[src/rtl/if_stage.sv]
// Instruction fetch stage: PC register, word-addressed instruction memory, RUN/HALT control.
// Optional macro IF_JUMP_EN adds the J-type jump redirect together with the jump/jump_index ports.
module if_stage #(
    parameter int          IMEM_DEPTH = 64,
    parameter logic [31:0] RESET_PC   = 32'h0000_0000
) (
    input  logic        clk,
    input  logic        rst_n,
    input  logic        stall,
    input  logic        branch_taken,
    input  logic [31:0] branch_target,
`ifdef IF_JUMP_EN
    input  logic        jump,
    input  logic [25:0] jump_index,
`endif
    input  logic        imem_we,
    input  logic [31:0] imem_waddr,
    input  logic [31:0] imem_wdata,
    output logic [31:0] pc,
    output logic [31:0] pc_4,
    output logic [31:0] instruction,
    output logic        halted,
    output logic [31:0] fetch_count
);
    localparam int          AW        = $clog2(IMEM_DEPTH);
    localparam logic [31:0] HALT_WORD = 32'hFFFF_FFFF;

    typedef enum logic [0:0] {
        ST_RUN  = 1'b0,
        ST_HALT = 1'b1
    } state_t;

    state_t      state_r;
    state_t      state_nxt_s;
    logic [31:0] pc_r;
    logic [31:0] pc_nxt_s;
    logic [31:0] cnt_r;
    logic [31:0] cnt_nxt_s;
    logic [31:0] imem_r [IMEM_DEPTH];
    logic [31:0] rd_word_s;
    logic [31:0] wr_word_s;
    logic        rd_in_range_s;
    logic        wr_in_range_s;
    logic [31:0] raw_word_s;
    logic [31:0] pc_4_s;
    logic [31:0] jump_addr_s;
    logic        jump_s;
    logic [25:0] jump_index_s;
    logic        halted_s;
    logic [31:0] instr_s;

`ifdef IF_JUMP_EN
    assign jump_s       = jump;
    assign jump_index_s = jump_index;
`else
    assign jump_s       = 1'b0;
    assign jump_index_s = 26'd0;
`endif

    // Word indices; anything beyond the memory reads as NOP and is never written.
    assign rd_word_s     = pc_r >> 2;
    assign wr_word_s     = imem_waddr >> 2;
    assign rd_in_range_s = (rd_word_s < 32'(IMEM_DEPTH));
    assign wr_in_range_s = (wr_word_s < 32'(IMEM_DEPTH));
    assign raw_word_s    = rd_in_range_s ? imem_r[rd_word_s[AW-1:0]] : 32'h0000_0000;
    assign pc_4_s        = pc_r + 32'd4;
    assign jump_addr_s   = {pc_4_s[31:28], jump_index_s, 2'b00};

    // Program-load write port; contents are deliberately left untouched by reset.
    always_ff @(posedge clk) begin
        if (imem_we && wr_in_range_s) begin
            imem_r[wr_word_s[AW-1:0]] <= imem_wdata;
        end
    end

    // State, PC and fetch counter registers.
    always_ff @(posedge clk) begin
        if (!rst_n) begin
            state_r <= ST_RUN;
            pc_r    <= RESET_PC;
            cnt_r   <= 32'd0;
        end else begin
            state_r <= state_nxt_s;
            pc_r    <= pc_nxt_s;
            cnt_r   <= cnt_nxt_s;
        end
    end

    // Next-state and next-PC selection; only RUN-state PC updates are counted.
    always_comb begin
        state_nxt_s = state_r;
        pc_nxt_s    = pc_r;
        cnt_nxt_s   = cnt_r;
        case (state_r)
            ST_RUN: begin
                if (branch_taken) begin
                    pc_nxt_s  = branch_target;
                    cnt_nxt_s = cnt_r + 32'd1;
                end else if (jump_s) begin
                    pc_nxt_s  = jump_addr_s;
                    cnt_nxt_s = cnt_r + 32'd1;
                end else if (stall) begin
                    pc_nxt_s = pc_r;
                end else if (raw_word_s == HALT_WORD) begin
                    state_nxt_s = ST_HALT;
                end else begin
                    pc_nxt_s  = pc_4_s;
                    cnt_nxt_s = cnt_r + 32'd1;
                end
            end
            ST_HALT: begin
                if (branch_taken) begin
                    state_nxt_s = ST_RUN;
                    pc_nxt_s    = branch_target;
                end else begin
                    state_nxt_s = ST_HALT;
                end
            end
            default: begin
                state_nxt_s = ST_RUN;
            end
        endcase
    end

    // Outputs; a redirect squashes the wrong-path word in the same cycle.
    always_comb begin
        halted_s = (state_r == ST_HALT);
        if (branch_taken || jump_s || halted_s) begin
            instr_s = 32'h0000_0000;
        end else begin
            instr_s = raw_word_s;
        end
    end

    assign pc          = pc_r;
    assign pc_4        = pc_4_s;
    assign instruction = instr_s;
    assign halted      = halted_s;
    assign fetch_count = cnt_r;
endmodule

[config.mk]
export PLATFORM = asap7
export DESIGN_NAME = if_stage
export DESIGN_NICKNAME = d
export VERILOG_FILES = /design/src/rtl/if_stage.sv
export SDC_FILE = /design/constraint.sdc
export NUM_CORES = 2
export LEC_CHECK = 0
export CAP_MARGIN = 20
export CELL_PAD_IN_SITES_DETAIL_PLACEMENT = 0
export CELL_PAD_IN_SITES_GLOBAL_PLACEMENT = 1
export CORE_ASPECT_RATIO = 2
export CORE_UTILIZATION = 46
export CORNER = BC
export DETAILED_ROUTE_END_ITERATION = 10
export DONT_BUFFER_PORTS = 1
export PLACE_DENSITY = 0.79
export SYNTH_ARGS = -nofsm -noshare
export SYNTH_HDL_FRONTEND = slang
export SYNTH_SLANG_ARGS = --single-unit
[constraint.sdc]
# times in ps, capacitances in fF
create_clock -name clk -period 381 [get_ports clk]
set_input_delay 19.05 -clock clk [delete_from_list [all_inputs] [get_ports clk]]
set_output_delay 19.05 -clock clk [all_outputs]
set_load 0.5 [all_outputs]
==> impl_metrics.tcl <==
set metrics [dict create \
    status "finished, violations left" \
    violations "slew limit, setup timing" \
    startpoint_type "flip-flop" \
    worst_pin_slew_ps 342.4 \
    critPathArrivalTime_ps 537 \
    clockPowerShare_pct 39.8 \
    grt_max_degree 65 \
    placementRows 291 \
    netSwitchingFraction_pct 24.04 \
    syn_avg_cell_area_um2 0.1263 \
    required_ps 458 \
    grtUsageTotal_pct 14.93 \
    synth_comb_area_leader "compound AO/OA/AOI/OAI gates" \
    avgRoutedWirePerCell_um 3.434 \
    clockBufferDepth 3 \
    ys_ff_latch 2119 \
    dp_hpwl_mm 29.56 \
    grt_pass1_wl_mm 60.17 \
    p_int_w 0.01367 \
    max-slew-margin-rel_pct -7.002 \
    path_cells "BUFx6f -> INVx8 -> BUFx12f -> BUFx12f -> BUFx12f -> BUFx12f -> AO211x2 -> OA211x2 -> OA33x2 -> AO21x1 -> AOI22x1 -> AND5x1 -> AND4x2 -> AO21x2 -> BUFx6f -> AO21x1 -> AO32x1" \
    slowest_stage "DFFHQNx3" \
    clock_skew_ps 15.24 \
    synth.top_cell.area_share_pct 43.26 \
    drtIter0Drc 2712 \
    vias 106048 \
    cp-end-kind "flip-flop" \
    initial_core_util_pct 46.18 \
    cp_top_family "compound AO/OA/AOI/OAI gates" \
    grt_overflow_total 0 \
    io_pins 230 \
    ant_nets 0 \
    drc 0 \
    nNetsFinal 11937 \
    grt_pass1_vias 92576 \
    synth_xor_area_share_pct 0.2470 \
    period_minus_slack_ps 459.5 \
    clk_latency_ps 94 \
    period_share_pct 120.6 \
    final-hold-violation-count 0 \
    cts.htree.levels 3 \
    clk_pin_slew_ps 19 \
    cts_buffers 92 \
    yosysSeqAreaShare_pct 43.26 \
    drive_above_1_share_pct 28.26 \
    synth_simple_gate_area_share_pct 23.62 \
    grt_setup_unrepaired "true" \
    clock-sinks 2119 \
    max_freq_mhz 2176 \
    wl_mm 43.40 \
    antenna_cells 0 \
    slowest_delay_ps 56 \
    coreArea_mm2 0.003093 \
    criticalPathCategory "flip-flop to flip-flop" \
    dr.pass1.iters 5 \
    setup_slack_ps -78.52 \
    post-place-ws_ps -63.14 \
    p_comb_share_pct 13.8 \
    synth_largest_area_cell "DFFHQNx1" \
    report.final.slew_viol_count 63 \
    cts_root_buf "BUFx16f" \
    worstHoldPathType "input pin to flip-flop" \
    ir_worst_vdd_v 0.007655 \
    ys_types 38 \
    synth_compound_area_share_pct 25.26 \
    cts_tree "done" \
    powerDensity_mw_per_mm2 11280 \
    path_max_fanout 8 \
    vias_per_cell 8.392 \
    synth.area.top_cells "DFFHQNx1 43%, AO21x1 14%, NOR2x1 12%, OA211x2 6.4%, NAND2x1 5.5%" \
    dieHeight_um 80.80 \
    synthCells 11310 \
    place_congestion 0.6187 \
    syn_to_final_growth_pct 11.64 \
    io_buffers 0 \
    netlist_area_mm2 0.001428 \
    syn_nets 11411 \
    critical_path_buf_inv_count 7 \
    maxCapViolations 0 \
    ys_warn_count 1 \
    setup_viol 102 \
    die_area_mm2 0.003345 \
    post-route-util_pct 51.56 \
    synthAdderAreaFrac_pct 0 \
    p_leak_nw 1127 \
    p_sw_w 0.004325 \
    pwr-share-seq_pct 46.4 \
    die_w_um 41.40 \
    critPathMostFrequentCell "BUFx12f" \
]
-- cell usage after synthesis --
cell	number
AO33x2	38
OAI22x1	1
AO32x1	21
AND3x1	84
OR5x1	18
AO222x2	8
BUFx4	1
OR2x2	138
BUFx2	1053
OR4x1	81
BUFx5	3
AO221x1	25
XOR2x2	1
INVx1	709
DFFHQNx1	2119
AOI211x1	71
OA211x2	779
NOR2x1	2006
AO21x1	2213
BUFx3	1
XNOR2x2	21
OA31x2	2
OR3x2	1
AOI21x1	62
OA222x2	1
AND2x2	329
OA21x2	201
AO211x2	29
OA33x2	43
AO22x1	13
AO31x2	2
AND4x1	31
AOI22x1	6
OAI21x1	54
OR3x1	234
AND5x1	7
BUFx4f	4
NAND2x1	900
-- flip-flops by register name (all words and copies together) (netlist names), named ones only --
name and count:
imem_r 2048, fetch_count 32, pc 32, halted 1
-- tightest hold or removal path, stage by stage --
cell    delay, ps
BUFx2          11
BUFx2          13
BUFx2          26
OA21x2         26
-- per-stage QoR --
stage / instance area, um2 / hold slack [ps] / std cells / TNS (ps) / power [W]
CTS: 1579 / 0.09076 / 12570 / -6390 / 0.01785
global route: 1595 / 0.3299 / 12637 / -6825 / 0.01822
detailed placement: 1474 / 25.74 / 11867 / -3499 / 0.01061
finish: 1595 / 3.391 / 12637 / -6045 / 0.01799
global placement: 1474 / 24.67 / 11867 / -3808 / 0.01060
floorplan: 1429 / 26.17 / 11310 / -356.5 / 0.01016
-- what timing repair did --
item	4_1_cts	5_1_grt
cloned	17	17
endpoints found under the hold margin	2113	41
hold buffers	467	2
pin swaps	84	112
setup endpoints to repair	112	105
setup buffers	52	55
-- worst paths after layout --
check             cells after the start  slack [ps]              to           start
hold / removal                        4           3  imem_r[39][17]  imem_wdata[17]
hold reg to reg                       2          45  imem_r[47][30]  imem_r[47][30]
setup reg to reg                     17         -79           pc[2]       flip-flop
setup / recovery                     17         -79           pc[2]       flip-flop
-- cell usage in the layout, fill, tap and decap left out, types with 74 or more instances in the layout --
cell         n
AO21x1    2206
DFFHQNx1  2115
NOR2x1    1942
NAND2x1    899
OA211x2    779
INVx1      704
BUFx3      556
BUFx2      469
BUFx6f     340
AND2x2     310
OR3x1      222
OA21x2     201
OR2x2      136
BUFx24     106
BUFx12f     88
OR4x1       81
AND3x1      74
-- layout make-up --
| cell class | count | area (um2) |
|---|---|---|
| Clock inverter | 22 | 2.333 |
| Fill cell | 14881 | 1498 |
| Tap cell | 728 | 21.23 |
| Sequential cell | 2119 | 618.0 |
| Inverter | 709 | 31.24 |
| Multi-Input combinational cell | 7420 | 707.5 |
| Clock buffer | 145 | 52.56 |
| Timing Repair Buffer | 1494 | 161.7 |
-- cells by family (layout without fill, tap and decap cells) --
kind of cell,Yosys count,in the layout
flops,2119,2119
compound gates,3569,3569
xor+xnor,22,22
simple gates,3829,3829
buf+inv,1771,2370
-- power by group through the flow --
stage	clock network [W]	logic, W	registers, W
floorplan	0	0.00148	0.00867
global placement	0	0.00192	0.00868
detailed placement	0	0.00193	0.00868
CTS	0.00718	0.00231	0.00837
global route	0.00736	0.00252	0.00834
finish	0.00716	0.00248	0.00836
-- per-layer routing --
layer | track usage, % | up-vias | wire length, um
M6 | 0.1745 | 29 | 38
M4 | 2.156 | 763 | 4290
M1 | - | 38734 | -
M7 | 0.5750 | - | 122
M3 | 35.39 | 7048 | 23690
M5 | 4.062 | 29 | 1912
M2 | 29.50 | 59445 | 13340
(Power assumes the default switching activity.)
